File: src/rtl/rv_dm_bridge_pkg.sv
// Shared definitions for the core data-memory to Wishbone bridge:
// FSM state encoding, timeout counter width and default timeout.
package rv_dm_bridge_pkg;

    typedef enum logic [1:0] {
        ST_IDLE  = 2'd0,
        ST_ISSUE = 2'd1,
        ST_WAIT  = 2'd2
    } state_e;

    localparam int unsigned DEFAULT_TIMEOUT = 255;
    localparam int          CNT_W           = 10;

endpackage

File: src/rtl/rv_dm_bridge.sv
// Single-outstanding bridge from the core data-memory port to a pipelined
// Wishbone B4 master, with bus-error and timeout reporting.
module rv_dm_bridge
    import rv_dm_bridge_pkg::*;
#(
    parameter int unsigned g_timeout = DEFAULT_TIMEOUT
) (
    input  logic        clk_i,
    input  logic        rst_i,

    input  logic [31:0] dm_addr_i,
    input  logic [31:0] dm_data_s_i,
    input  logic [3:0]  dm_data_select_i,
    input  logic        dm_load_i,
    input  logic        dm_store_i,
    output logic        dm_ready_o,
    output logic [31:0] dm_data_l_o,
    output logic        dm_load_done_o,
    output logic        dm_store_done_o,
    output logic        dm_error_o,

    output logic        wb_cyc_o,
    output logic        wb_stb_o,
    output logic        wb_we_o,
    output logic [31:0] wb_adr_o,
    output logic [3:0]  wb_sel_o,
    output logic [31:0] wb_dat_o,
    input  logic [31:0] wb_dat_i,
    input  logic        wb_ack_i,
    input  logic        wb_err_i,
    input  logic        wb_stall_i
);

    localparam logic [CNT_W-1:0] LIMIT = CNT_W'(g_timeout - 1);

    state_e           state_q, state_d;
    logic [CNT_W-1:0] cnt_q, cnt_d;
    logic [31:0]      adr_q, adr_d;
    logic [3:0]       sel_q, sel_d;
    logic [31:0]      dat_q, dat_d;
    logic             we_q, we_d;
    logic [31:0]      data_l_q, data_l_d;
    logic             load_done_q, load_done_d;
    logic             store_done_q, store_done_d;
    logic             error_q, error_d;

    logic accept;
    logic resp;
    logic expired;
    logic finish;
    logic failed;

    always_comb begin
        state_d      = state_q;
        cnt_d        = cnt_q;
        adr_d        = adr_q;
        sel_d        = sel_q;
        dat_d        = dat_q;
        we_d         = we_q;
        data_l_d     = data_l_q;
        load_done_d  = 1'b0;
        store_done_d = 1'b0;
        error_d      = 1'b0;
        finish       = 1'b0;
        failed       = 1'b0;

        accept  = (state_q == ST_IDLE) && (dm_load_i || dm_store_i);
        // A response only counts once the slave has taken the strobe.
        resp    = (wb_ack_i || wb_err_i) &&
                  ((state_q == ST_WAIT) || ((state_q == ST_ISSUE) && !wb_stall_i));
        expired = (cnt_q == LIMIT);

        unique case (state_q)
            ST_IDLE: begin
                if (accept) begin
                    state_d = ST_ISSUE;
                    cnt_d   = '0;
                    adr_d   = {dm_addr_i[31:2], dm_addr_i[1:0] & 2'b00};
                    sel_d   = dm_store_i ? dm_data_select_i : 4'hF;
                    dat_d   = dm_data_s_i;
                    we_d    = dm_store_i;
                end
            end
            ST_ISSUE, ST_WAIT: begin
                cnt_d = cnt_q + CNT_W'(1);
                if (resp || expired) begin
                    // A real response in the last allowed cycle beats the timeout.
                    finish  = 1'b1;
                    failed  = resp ? wb_err_i : 1'b1;
                    state_d = ST_IDLE;
                end else if ((state_q == ST_ISSUE) && !wb_stall_i) begin
                    state_d = ST_WAIT;
                end
            end
            default: state_d = ST_IDLE;
        endcase

        if (finish) begin
            load_done_d  = !we_q;
            store_done_d = we_q;
            error_d      = failed;
            if (!we_q) begin
                data_l_d = failed ? 32'h0 : wb_dat_i;
            end
        end
    end

    always_ff @(posedge clk_i) begin
        if (rst_i) begin
            state_q      <= ST_IDLE;
            cnt_q        <= '0;
            adr_q        <= '0;
            sel_q        <= '0;
            dat_q        <= '0;
            we_q         <= 1'b0;
            data_l_q     <= '0;
            load_done_q  <= 1'b0;
            store_done_q <= 1'b0;
            error_q      <= 1'b0;
        end else begin
            state_q      <= state_d;
            cnt_q        <= cnt_d;
            adr_q        <= adr_d;
            sel_q        <= sel_d;
            dat_q        <= dat_d;
            we_q         <= we_d;
            data_l_q     <= data_l_d;
            load_done_q  <= load_done_d;
            store_done_q <= store_done_d;
            error_q      <= error_d;
        end
    end

    // Reset abandons the bus cycle immediately, not one clock later.
    assign dm_ready_o      = (state_q == ST_IDLE) && !rst_i;
    assign wb_cyc_o        = (state_q != ST_IDLE) && !rst_i;
    assign wb_stb_o        = (state_q == ST_ISSUE) && !rst_i;
    assign wb_we_o         = we_q;
    assign wb_adr_o        = adr_q;
    assign wb_sel_o        = sel_q;
    assign wb_dat_o        = dat_q;
    assign dm_data_l_o     = data_l_q;
    assign dm_load_done_o  = load_done_q;
    assign dm_store_done_o = store_done_q;
    assign dm_error_o      = error_q;

endmodule

File: config.mk
export PLATFORM = asap7
export DESIGN_NAME = rv_dm_bridge
export DESIGN_NICKNAME = d
export VERILOG_FILES = /design/src/rtl/rv_dm_bridge_pkg.sv /design/src/rtl/rv_dm_bridge.sv
export SDC_FILE = /design/constraint.sdc
export NUM_CORES = 1
export LEC_CHECK = 0
export ABC_CLOCK_PERIOD_IN_PS = 240
export BUFFER_PORTS_ARGS = -buffer_cell BUFx2_ASAP7_75t_R
export CORE_ASPECT_RATIO = 0.9
export CORE_MARGIN = 1
export CORE_UTILIZATION = 50
export CORNER = BC
export CTS_BUF_LIST = BUFx16f_ASAP7_75t_R
export CTS_CLUSTER_SIZE = 24
export DETAILED_ROUTE_END_ITERATION = 6
export GPL_TIMING_DRIVEN = 0
export PLACE_DENSITY = 0.8
export SYNTH_ARGS = -nofsm -noshare
export SYNTH_HDL_FRONTEND = slang
export SYNTH_SLANG_ARGS = --single-unit
File: constraint.sdc
# times in ps, capacitances in fF
create_clock -name clk_i -period 240 [get_ports clk_i]
set_clock_uncertainty 5 [all_clocks]
set_input_delay 36 -clock clk_i [delete_from_list [all_inputs] [get_ports clk_i]]
set_output_delay 36 -clock clk_i [all_outputs]
set_load 2 [all_outputs]
* Word-level counts from Yosys, hierarchy flattened
Index checks and enable logic that the tools add are counted.
** Storage, ports and cells
- RAM bits :: 0
- Latch bits :: 0
- Bits in registers :: 114
- Bits of input ports :: 107
- Memory bits (read-only) :: 0
- Word-level logic and storage cells :: 53
- Memories :: 0
** Operators by class
- $lt $le $gt $ge :: 0
- Equal/unequal tests :: 5
- Divide/modulo/power cells :: 0
- Bitwise logic cells :: 2
- $mul :: 0
- Muxes and demuxes :: 13
- $add $sub $neg :: 1
- Reductions and logical operators :: 22
- Shift-type cells :: 0
** Operators by type and width (count)
- 32-bit 2-to-1 mux :: 1
- 10-bit one-hot mux with 2 select lines :: 1
- 10-bit by 1-bit adder with 10-bit output, second input constant :: 1
- 10-bit by 8-bit == test with 1-bit output, second input constant :: 1
- 10-bit 2-to-1 mux :: 1
- 2-bit AND reduction :: 4
- 1-bit logical AND :: 6
- 2-bit 2-to-1 mux :: 3
- 1-bit 2-to-1 mux :: 5
- 1-bit logical OR :: 4
- 4-bit 2-to-1 mux :: 1
- 2-bit one-hot mux with 2 select lines :: 1
- 2-bit nonzero test :: 2
- 2-bit OR reduction :: 2
- 1-bit zero test :: 3
- 3-bit inequality test, second input constant :: 1
- 2-bit by 1-bit == test with 1-bit output, second input constant :: 1
- 2-bit == test, second input constant :: 1
- 2-bit zero test :: 1
- 2-bit inequality test, second input constant :: 1
- 1-bit NOT :: 2

* Logic depth before layout (Yosys ltp)
Gate-level depths: netlist (run 1).
- Depth in word-level cells :: 9
- Depth in mapped cells :: 6
- Mapped depth without buffers :: 4

* Worst setup path before layout (run 1)
Ideal clock, no wire load.
- Path kind :: flip-flop to flip-flop
- From :: register state_q[0]
- To :: register data_l_q[24], in the netlist dm_data_l_o[24]
- Cell stages (with the launch flop) :: 6
- Data arrival time :: 187.0 ps
- Required time :: 219.8 ps
- Buffers on the path :: 1
- Setup slack :: 32.8 ps
- Setup time :: 15.2 ps
- Path through :: DFFHQNx1 -> XOR2x2 -> AND5x2 -> BUFx6f -> AO21x1 -> OA211x2
** On the way
- Longest elaborated chain between the ends :: 8
- Elaborated cells on any way between the ends :: 14
** RTL lines
- from (decl) :: RTL line rv_dm_bridge.sv:36 : state_e state_q, state_d;
- from (signal assigned) :: RTL line rv_dm_bridge.sv:121 : state_q <= state_d;
- 2-bit by 1-bit == test with 1-bit output :: RTL line rv_dm_bridge.sv:70, rv_dm_bridge.sv:73
- 1-bit logical AND :: RTL line rv_dm_bridge.sv:70 : ((state_q == ST_WAIT) || ((state_q == ST_ISSUE) && !wb_stall_i));
- 1-bit logical OR :: RTL line rv_dm_bridge.sv:70
- 1-bit logical AND :: RTL line rv_dm_bridge.sv:69 : resp = (wb_ack_i || wb_err_i) &&
- 1-bit 2-to-1 mux / 1-bit logical OR (equally long branches) :: RTL line rv_dm_bridge.sv:89, rv_dm_bridge.sv:86
- 1-bit 2-to-1 mux :: RTL line rv_dm_bridge.sv:86 : if (resp || expired) begin
- 1-bit 2-to-1 mux :: RTL line rv_dm_bridge.sv:73 : unique case (state_q)
- 32-bit 2-to-1 mux / 2-bit AND reduction (equally long branches)
- to (signal assigned) :: RTL line rv_dm_bridge.sv:127 : data_l_q <= data_l_d;
- to (decl) :: RTL line rv_dm_bridge.sv:42 : logic [31:0] data_l_q, data_l_d;
Several ways; a longest one is shown, not always the timed one.
A chain may end at the register's enable or synchronous reset.

* Final worst setup path (run 1)
- From :: register state_q[1]
- To :: register data_l_q[10], in the netlist dm_data_l_o[10]
Same word-level chain as after synthesis.

==> run_results.csv, run 1 <==
group,metric,value,unit
power,seqPwrFrac,34.8,%
clock_tree,cts_tree,"done",
hold_path,hold_class,"in2reg",
synth,synth-seq-cells,114,
placement,place.gp.congestion,0.574,
clock_tree,cts_setup_buffers,0,
clock_tree,cts_sinks,114,
sta,fmax,4.52,GHz
power,switching_power,0.000642,W
grt,overflow,0,
clock_tree,cts_resized,0,
grt,gr-usage-m3,19.4,%
finish,diodes,0,
routing,routedWlPerCell,1.91,microns
clock_tree,clockBufferDepth,2,
finish,syn2layout_area_growth,33.2,%
sta,fin_crit_sh,92.3,%
clock_tree,clk_pin_slew,9,ps
power,irDropWorstVdd,0.00982,V
synth,synth_top_area_cell,"DFFHQNx1",
routing,viasPerCell,6.62,
routing,ant_nets,0,
setup_path,worstPathCellList,"BUFx6f, XOR2x2, AND5x2, BUFx6f, AO21x1, OA211x2",
power,p_leak,63.5,nW
power,power.internal,0.00182,W
routing,drt_iter0_drc,146,
sta,slew_violations,0,
power,p_sw_share,26.1,%
synth,synth_area,71.9,sq um
placement,place_ws,19.7,ps
setup_path,cpPeakStageDelay,51,ps
status,status,"complete, no violations",
placement,io_buffers,209,
die,num_rows,41,
sta,setup_viol,0,
die,io_pins,214,
clock_tree,cts-hold-fix-buffers,0,
sta,worst_slew_pin_slew,62.7,ps
sta,setup_slack,18.6,ps
placement,dp.cells,860,
routing,wirelength,1700,microns
grt,grt_start_max_net_pins,17,
setup_path,critPathCaptureType,"flip-flop",
grt,grt_util_m2,22.6,%
grt,grt_pass1_vias,5708,
die,start_util,51.6,%
sta,slew_headroom,80.4,%
sta,min_period,221,ps
die,design.die.area,196,sq um
power,pwr-share-clk,40.8,%
synth,synth_top_area_share,46.2,%
hold_path,holdPathStages,2,
grt,grt_pass1_wl,2650,microns
finish,n_fill_cell,684,
sta,rsz0062_at_grt,"no",
setup_path,path_class,"reg2reg",
setup_path,rr_worst_depth,6,
power,pwr-share-comb,24.4,%
finish,final_util,68.8,%
finish,multi_input_area,30.0,sq um
finish,nNetsFinal,904,
synth,synth.yosys.seq_area_share,46.2,%
finish,regArea,33.2,sq um
synth,synth_cell_types,27,
synth,synth_cells,568,
setup_path,cp_max_fo,10,
setup_path,crit_slowest_cell,"AND5x2",
routing,via_count,5894,
setup_path,cp.required,269,ps
grt,use_m4,4.94,%
setup_path,start_kind,"flip-flop",
power,power_density,25700,nW/um^2
die,die_w,14.6,microns
setup_path,crit_top_cell,"BUFx6f",
sta,setup_tns,0,ps
grt,grt.busiest_layer,"M2",
finish,instances_no_fill,891,
clock_tree,clock-root-buffer,"BUFx16f",
finish,drive_gt1_share,57.1,%
die,core_area,139,sq um
setup_path,reg2reg_slack,19,ps
synth,syn_avg_cell_area,0.127,sq um
routing,firstDrtPassIters,4,
setup_path,worst_ep_arrival_time,251,ps
grt,grt_use_total,10.5,%
synth,ys_top_cells_by_area,"DFFHQNx1, OA211x2, AO21x1, OR2x2, INVx1",
routing,drc,0,
clock_tree,insertion_delay,45,ps
die,die_h,13.4,microns
clock_tree,htree_levels,4,
synth,yosysWarnings,1,
clock_tree,cts_buffers,17,
run,maxCapViolations,0,
sta,hold_violations,0,
placement,hpwl,1310,microns
-- metrics by stage --
step	area (sq um)	total power (W)	hold WS (ps)
floorplan	71.9	0.00131	36.2
global placement	89.6	0.00146	41.2
detailed placement	89.6	0.00147	41.2
CTS	95.8	0.00247	1.64
global route	95.8	0.00252	1.45
finish	95.8	0.00246	5.07
-- flip-flops by register name (all words and copies together), names as in the netlist, 2 cells and up --
name         cells
cnt_q           10
dm_data_l_o     32
state_q          2
wb_adr_o        30
wb_dat_o        32
wb_sel_o         4
-- area by class of cell --
class | instances | share of cell area [%]
plain buffers | 43 | 3.84
clock buffers | 17 | 5.69
clock inverters | 14 | 0.807
inverters | 113 | 5.16
multi-input cells | 297 | 31.3
flip-flops and latches | 114 | 34.7
well taps | 82 | 2.50
tie cells | 2 | 0.0913
repair buffers | 209 | 15.9
-- power groups by stage --
stage	sequential, W	clock, W	combinational (W)
2_1_floorplan	0.000868	0	0.000439
3_3_place_gp	0.000870	0	0.000590
3_5_place_dp	0.000871	0	0.000599
4_1_cts	0.000856	0.00101	0.000602
5_1_grt	0.000857	0.00104	0.000628
6_report	0.000855	0.00100	0.000600
-- cell families after synthesis --
logic type / count (synthesis) / synth area share (%)
and+or+nand+nor: 105 / 13.4
AOI/OAI and AO/OA: 190 / 27.9
xor gates and xnor gates: 2 / 0.446
other: 1 / 0.0609
buffers and inverters: 156 / 12.0
DFF: 114 / 46.2
-- synth_stat cells --
master      n
AND2x2      5
AOI21x1     6
NAND2x1     8
OR5x1       2
OAI21x1     4
BUFx3       2
BUFx2      34
BUFx6f      7
DFFHQNx1  114
OR2x4       1
NOR3x1      1
AO21x1     68
OA21x2     12
AND3x1      5
XOR2x2      1
OA211x2    97
OR3x1       9
AND5x2      1
AO221x2     1
OR4x1       3
AO32x1      2
TIELOx1     1
OR3x2       1
INVx1     113
XNOR2x2     1
NOR2x1      5
OR2x2      64
-- metal layers --
metal | up-vias | part of all wire (%) | wire, microns
M7 | - | 0 | 0
M6 | 0 | 0 | 0
M5 | 2 | 7.2 | 122
M4 | 131 | 13 | 220
M3 | 445 | 44 | 751
M2 | 2979 | 36 | 606
M1 | 2337 | - | -
-- layout by cell type, fill, tap and decap left out, drive strengths merged --
| master | netlist | routed |
|---|---|---|
| OA211 | 97 | 97 |
| AND2 | 5 | 5 |
| OAI21 | 4 | 4 |
| TIELO | 1 | 2 |
| XNOR2 | 1 | 1 |
| NOR3 | 1 | 1 |
| AO221 | 1 | 1 |
| INV | 113 | 127 |
| OA21 | 12 | 12 |
| AO21 | 68 | 68 |
| BUF | 43 | 269 |
| AO32 | 2 | 2 |
| NOR2 | 5 | 5 |
| OR3 | 10 | 10 |
| OR5 | 2 | 2 |
| NAND2 | 8 | 8 |
| OR2 | 65 | 65 |
| AOI21 | 6 | 6 |
| DFFHQN | 114 | 114 |
| AND5 | 1 | 1 |
| OR4 | 3 | 3 |
| AND3 | 5 | 5 |
| XOR2 | 1 | 1 |
-- final timing paths --
kind                        from               to
hold reg to reg          wb_we_o   dm_load_done_o
hold / removal    dm_data_s_i[4]      wb_dat_o[4]
setup / recovery      state_q[1]  dm_data_l_o[10]
setup reg to reg      state_q[1]  dm_data_l_o[10]
-- critical path, delay by kind of cell, from the launching register on --
kind / cells / cell delay (ps)
AND/OR/NAND/NOR: 1 / 51
buffers and inverters: 2 / 40
XOR/XNOR: 1 / 38
flip-flops: 1 / 38
AO/OA/AOI/OAI: 2 / 33
Power figures use the tool's default switching activity.
==> run 2: changes to the inputs <==
--- a/config.mk
+++ b/config.mk
@@ -5,6 +5,7 @@
 export SDC_FILE = /design/constraint.sdc
 export NUM_CORES = 1
 export LEC_CHECK = 0
+export ABC_AREA = 1
 export ABC_CLOCK_PERIOD_IN_PS = 240
 export BUFFER_PORTS_ARGS = -buffer_cell BUFx2_ASAP7_75t_R
 export CORE_ASPECT_RATIO = 0.9
@@ -15,7 +16,7 @@
 export CTS_CLUSTER_SIZE = 24
 export DETAILED_ROUTE_END_ITERATION = 6
 export GPL_TIMING_DRIVEN = 0
-export PLACE_DENSITY = 0.8
+export PLACE_DENSITY = 0.79
 export SYNTH_ARGS = -nofsm -noshare
 export SYNTH_HDL_FRONTEND = slang
 export SYNTH_SLANG_ARGS = --single-unit
==> run 2 against run 1 <==
  * Design area is 12% higher
  * First-iteration DRC count is 36% lower
  * Synthesized area is 7.2% higher
  * Fmax is 1.5% lower
  * Clock power is 10% higher
  * Sequential power is 2% lower
  * Critical endpoint is now dm_data_l_o[15]
==> run_results.csv, run 2 <==
group,metric,value,unit
power,irDropWorstVdd,0.00889,V
setup_path,path_depth,10,
finish,n_fill_cell,734,
grt,grt_start_max_net_pins,17,
synth,synth_ff_type,"DFFHQNx1",
power,pwr-share-clk,44.7,%
sta,fmax,4.45,GHz
power,p_leak,65.9,nW
finish,final_util,70.7,%
die,io_pins,214,
hold_path,holdPathStages,2,
run,maxCapViolations,0,
synth,syn_avg_cell_area,0.124,sq um
grt,use_m4,3.77,%
die,core_area,151,sq um
clock_tree,cts_sinks,114,
placement,placed_area,94.8,sq um
synth,synth.yosys.seq_area_share,43.1,%
setup_path,cp_max_fo,10,
clock_tree,clockBufferDepth,2,
clock_tree,htree_levels,4,
synth,synth_common_cells,"OA21x2, INVx1, DFFHQNx1",
power,pwr-share-comb,21.1,%
grt,gr-usage-m3,19.8,%
power,p_sw_share,26.2,%
synth,synthArstFlopShare,0,%
finish,nNetsFinal,1029,
setup_path,worstPathCellList,"INVx2, NAND2x2, NOR2x1, OAI21x1, AOI21x1, NAND2x2, BUFx4f, BUFx6f, OAI21x1, NOR2x1",
hold_path,min_from,"dm_data_s_i[3]",
setup_path,critPathCaptureType,"flip-flop",
setup_path,cpPeakStageDelay,52,ps
setup_path,r2r_end,"dm_data_l_o[15]",
setup_path,start_kind,"flip-flop",
setup_path,rr_worst_depth,10,
sta,hold_violations,0,
sta,slew_violations,0,
die,design.die.area,208,sq um
power,power_density,23000,nW/um^2
placement,place.gp.congestion,0.585,
clock_tree,insertion_delay,50,ps
synth,yosysWarnings,1,
routing,wirelength,1790,microns
placement,dp.cells,918,
finish,layout_commonest_cell,"BUFx2",
routing,via_count,6343,
die,start_util,51.0,%
placement,io_buffers,208,
power,seqPwrFrac,34.2,%
setup_path,worst_ep_arrival_time,253,ps
sta,setup_tns,0,ps
finish,layout_common_cells,"BUFx2, OA21x2, INVx1",
setup_path,crit_slowest_cell,"DFFHQNx1",
synth,synth_area,77.1,sq um
setup_path,reg2reg_slack,15,ps
setup_path,path_class,"reg2reg",
routing,viasPerCell,6.21,
sta,setup_viol,0,
clock_tree,cts_buffers,17,
finish,regArea,33.2,sq um
clock_tree,clk_pin_slew,9,ps
synth,ys_top_cells_by_area,"DFFHQNx1, OA21x2, INVx1, NOR2x1, OAI21x1",
clock_tree,clock-root-buffer,"BUFx16f",
synth,synth_top_area_cell,"DFFHQNx1",
synth,synth_top_area_share,43.1,%
grt,grt_util_m2,21.7,%
setup_path,path_buf_inv,3,
power,power.internal,0.00182,W
hold_path,hold_class,"in2reg",
finish,multi_input_area,34.9,sq um
synth,synth-seq-cells,114,
power,switching_power,0.000643,W
routing,ant_nets,0,
setup_path,r2r-start,"state_q[0]",
clock_tree,cts_tree,"done",
clock_tree,cts_setup_buffers,0,
synth,synth_cell_types,25,
setup_path,cp.required,268,ps
finish,diodes,0,
die,die_w,15.1,microns
setup_path,worstSetupStartpoint,"state_q[0]",
routing,routedWlPerCell,1.76,microns
setup_path,cp_top_family,"buffers and inverters",
sta,min_period,225,ps
grt,grt_pass1_wl,2760,microns
finish,syn2layout_area_growth,38.6,%
routing,firstDrtPassIters,4,
die,die_h,13.8,microns
routing,drc,0,
hold_path,hold_end,"wb_dat_o[3]",
grt,grt.busiest_layer,"M2",
status,status,"complete, no violations",
die,num_rows,43,
finish,instances_no_fill,1021,
sta,slew_headroom,79.8,%
grt,grt_use_total,10.2,%
sta,worst_slew_pin_slew,64.5,ps
finish,drive_gt1_share,56.9,%
placement,hpwl,1330,microns
grt,overflow,0,
grt,grt_pass1_vias,6084,
synth,synth_cells,623,
sta,fin_crit_sh,93.6,%
synth,yosysMostFrequentCell,"OA21x2",
routing,drt_iter0_drc,94,
sta,rsz0062_at_grt,"no",
finish,final_area,107,sq um
==> run 2: kinds of logic (layout without fill, tap and decap cells) <==
| kind of cell | after synthesis | in the layout | synth area share [%] |
|---|---|---|---|
| AO/OA/AOI/OAI | 199 | 199 | 28.0 |
| buffers and inverters | 164 | 475 | 11.5 |
| flip-flops | 114 | 114 | 43.1 |
| AND/OR/NAND/NOR | 145 | 145 | 17.3 |
| other | 1 | 2 | 0.0568 |
==> run 2: how the worst max path moves through the flow <==
stage / end / slack, ps
2_1_floorplan: dm_data_l_o[23] / 36
3_3_place_gp: dm_data_l_o[23] / 24
3_5_place_dp: dm_data_l_o[26] / 21
4_1_cts: wb_we_o / 21
5_1_grt: dm_data_l_o[13] / 7
6_report: dm_data_l_o[15] / 15
==> run 2: power groups by stage <==
stage	registers [W]	logic, W	clock network (W)
final	0.000841	0.000518	0.00110
after detailed placement	0.000857	0.000490	0
after CTS	0.000842	0.000505	0.00111
after global routing	0.000842	0.000540	0.00114
after floorplan	0.000855	0.000349	0
after global placement	0.000857	0.000485	0
==> run 2: worst reg2reg max path, stage delays in order (launching register included) <==
cell,delay (ps)
DFFHQNx1,52
INVx2,15
NAND2x2,16
NOR2x1,13
OAI21x1,15
AOI21x1,18
NAND2x2,15
BUFx4f,21
BUFx6f,21
OAI21x1,10
NOR2x1,8
==> run 2: area by class of cell <==
type / count / area share, %
multi-input cells: 344 / 32.7
inverters: 122 / 5.06
tie cells: 2 / 0.0819
repair buffers: 279 / 19.0
flip-flops and latches: 114 / 31.1
plain buffers: 42 / 3.25
clock inverters: 13 / 0.723
clock buffers: 19 / 5.71
well taps: 86 / 2.35
==> run 2: through the flow <==
stage / power (W) / hold WS, ps / setup slack, ps
finish: 0.00246 / 2.18 / 15.3
global route: 0.00252 / -0.934 / 6.81
CTS: 0.00245 / 0.0426 / 20.8
detailed placement: 0.00135 / 42.0 / 20.8
global placement: 0.00134 / 41.5 / 23.8
floorplan: 0.00120 / 36.6 / 35.5
==> run 2: timing repair <==
item,in CTS,in global routing
resized for setup,0,0
hold endpoints to repair,35,36
hold buffers,35,36
==> run 2: routing by layer <==
metal  routed length, microns  part of all wire, %
M7                          0                    0
M2                        645                   36
M3                        866                   48
M4                        157                  8.8
M6                          0                    0
M5                        124                  6.9
==> run 3: changes to the inputs <==
--- a/config.mk
+++ b/config.mk
@@ -10,13 +10,13 @@
 export BUFFER_PORTS_ARGS = -buffer_cell BUFx2_ASAP7_75t_R
 export CORE_ASPECT_RATIO = 0.9
 export CORE_MARGIN = 1
-export CORE_UTILIZATION = 50
+export CORE_UTILIZATION = 45
 export CORNER = BC
 export CTS_BUF_LIST = BUFx16f_ASAP7_75t_R
 export CTS_CLUSTER_SIZE = 24
 export DETAILED_ROUTE_END_ITERATION = 6
 export GPL_TIMING_DRIVEN = 0
-export PLACE_DENSITY = 0.79
+export PLACE_DENSITY = 0.73
 export SYNTH_ARGS = -nofsm -noshare
 export SYNTH_HDL_FRONTEND = slang
 export SYNTH_SLANG_ARGS = --single-unit
==> run 3 against run 2 <==
  * Largest power group unchanged
  * Clock power grew 4%
  * Routed wire length shrank 0.11%
  * Sequential share of layout area is essentially flat
  * Die area grew 9.5%
  * Critical path depth shrank 3
  * Non-clock buffer count shrank 5
  * First-iteration DRC count grew 23%
  * Register-to-register slack gained 6 ps
  * Global-route usage shrank 0.77 points
  * Largest cell class unchanged
==> run_results.csv, run 3 (synthesized netlist as in run 2, its figures left out) <==
group,metric,value,unit
setup_path,path_class,"in2out",
sta,fin_crit_sh,92.1,%
setup_path,critPathCaptureType,"primary output",
setup_path,start_kind,"primary input",
clock_tree,clock-root-buffer,"BUFx16f",
placement,place.gp.congestion,0.576,
setup_path,cpPeakStageDelay,32,ps
routing,via_count,6245,
clock_tree,clockBufferDepth,2,
die,io_pins,214,
sta,fmax,4.52,GHz
sta,setup_viol,0,
die,start_util,46.2,%
setup_path,path_buf_inv,6,
finish,nNetsFinal,1024,
status,status,"complete, no violations",
power,pwr-share-comb,20.7,%
grt,grt_pass1_vias,6149,
routing,wirelength,1790,microns
power,seqPwrFrac,33.7,%
setup_path,cp_max_fo,10,
power,p_sw_share,25.8,%
routing,drc,0,
finish,syn2layout_area_growth,38.6,%
clock_tree,cts_sinks,114,
power,p_leak,66.0,nW
die,design.die.area,228,sq um
power,power_density,23400,nW/um^2
setup_path,worstSetupStartpoint,"rst_i",
clock_tree,htree_levels,4,
finish,layout_commonest_cell,"BUFx2",
sta,slew_violations,0,
power,irDropWorstVdd,0.00774,V
grt,grt_start_max_net_pins,17,
setup_path,cp.required,199,ps
placement,hpwl,1360,microns
grt,grt_pass1_wl,2790,microns
sta,hold_violations,0,
power,pwr-share-clk,45.6,%
finish,diodes,0,
setup_path,r2r-start,"state_q[0]",
setup_path,crit_top_cell,"BUFx2",
sta,min_period,221,ps
finish,drive_gt1_share,56.6,%
grt,grt_use_total,9.45,%
hold_path,hold_class,"in2reg",
run,maxCapViolations,0,
finish,n_fill_cell,861,
clock_tree,cts_tree,"done",
sta,holdWs,1.60,ps
sta,slew_headroom,79.3,%
die,core_area,167,sq um
power,switching_power,0.000645,W
setup_path,crit_slowest_cell,"BUFx2",
hold_path,holdPathStages,2,
grt,overflow,0,
sta,rsz0062_at_grt,"no",
setup_path,worstPathCellList,"BUFx2, BUFx2, INVx1, BUFx2, BUFx2, AND2x2, BUFx2",
hold_path,min_from,"dm_data_select_i[3]",
routing,viasPerCell,6.13,
sta,setup_tns,0,ps
routing,firstDrtPassIters,3,
routing,routedWlPerCell,1.76,microns
die,num_rows,45,
die,die_h,14.4,microns
clock_tree,cts_buffers,17,
setup_path,rr_worst_depth,10,
setup_path,cp_top_family,"buffers and inverters",
setup_path,path_depth,7,
die,die_w,15.8,microns
clock_tree,insertion_delay,47,ps
setup_path,worst_ep_arrival_time,180,ps
clock_tree,clk_pin_slew,8,ps
routing,drt_iter0_drc,116,
power,power.internal,0.00185,W
finish,layout_common_cells,"BUFx2, OA21x2, INVx1",
routing,ant_nets,0,
placement,io_buffers,208,
sta,worst_slew_pin_slew,66.2,ps
==> run 3: layer usage <==
layer  vias up  part of all wire, %  GRT usage [%]  routed length (microns)
M1        2553                    -              -                        -
M2        3179                   37           19.4                      655
M3         366                   48           18.6                      858
M4         147                  8.8           4.00                      157
M5           0                  6.7           4.31                      120
M6           0                    0              0                        0
M7           -                    0              0                        0
==> run 3: repair_timing <==
| action | in CTS | in global routing |
|---|---|---|
| setup buffers | 0 | 0 |
| hold endpoints to repair | 27 | 39 |
| hold buffers | 27 | 39 |
| gates resized for setup | 0 | 0 |
==> run 3: worst register-to-register path, stage by stage, from the launching register on <==
cell and delay (ps):
DFFHQNx1 52, INVx2 15, NAND2x2 15, NOR2x1 13, OAI21x1 15, AOI21x1 18
NAND2x2 15, BUFx4f 20, BUFx6f 21, OAI21x1 10, NOR2x1 9
==> run 3: final cells by class <==
| cell class | count | area (sq um) | area share (%) |
|---|---|---|---|
| tie | 2 | 0.0875 | 0.0819 |
| tap | 90 | 2.62 | 2.46 |
| timing repair buffer | 274 | 20.0 | 18.7 |
| multi-input combinational | 344 | 34.9 | 32.7 |
| inverter | 122 | 5.41 | 5.07 |
| sequential | 114 | 33.2 | 31.1 |
| clock buffer | 20 | 6.42 | 6.01 |
| clock inverter | 11 | 0.671 | 0.628 |
| buffer | 42 | 3.47 | 3.25 |
==> run 3: final timing paths <==
check,end,slack [ps]
setup / recovery,wb_cyc_o,19
hold / removal,wb_sel_o[3],2
setup reg to reg,dm_data_l_o[16],21
hold reg to reg,dm_data_l_o[23],42
==> run 3: metrics by stage <==
| step | power [W] | util (%) | cell area [sq um] | instances | worst slack (ps) |
|---|---|---|---|---|---|
| after detailed placement | 0.00135 | 56.9 | 94.9 | 922 | 20.0 |
| after global placement | 0.00134 | 56.9 | 94.9 | 922 | 22.3 |
| final | 0.00249 | 64.1 | 107 | 1019 | 19.0 |
| after CTS | 0.00249 | 62.4 | 104 | 980 | 17.4 |
| after global routing | 0.00255 | 64.1 | 107 | 1019 | 10.8 |
| after floorplan | 0.00120 | - | 77.1 | 624 | 35.5 |
==> run 3: power groups by stage <==
stage | registers (W) | clock network [W] | logic [W]
floorplan | 0.000855 | 0 | 0.000349
global placement | 0.000857 | 0 | 0.000487
detailed placement | 0.000858 | 0 | 0.000491
CTS | 0.000842 | 0.00115 | 0.000503
global route | 0.000843 | 0.00117 | 0.000538
finish | 0.000841 | 0.00114 | 0.000515
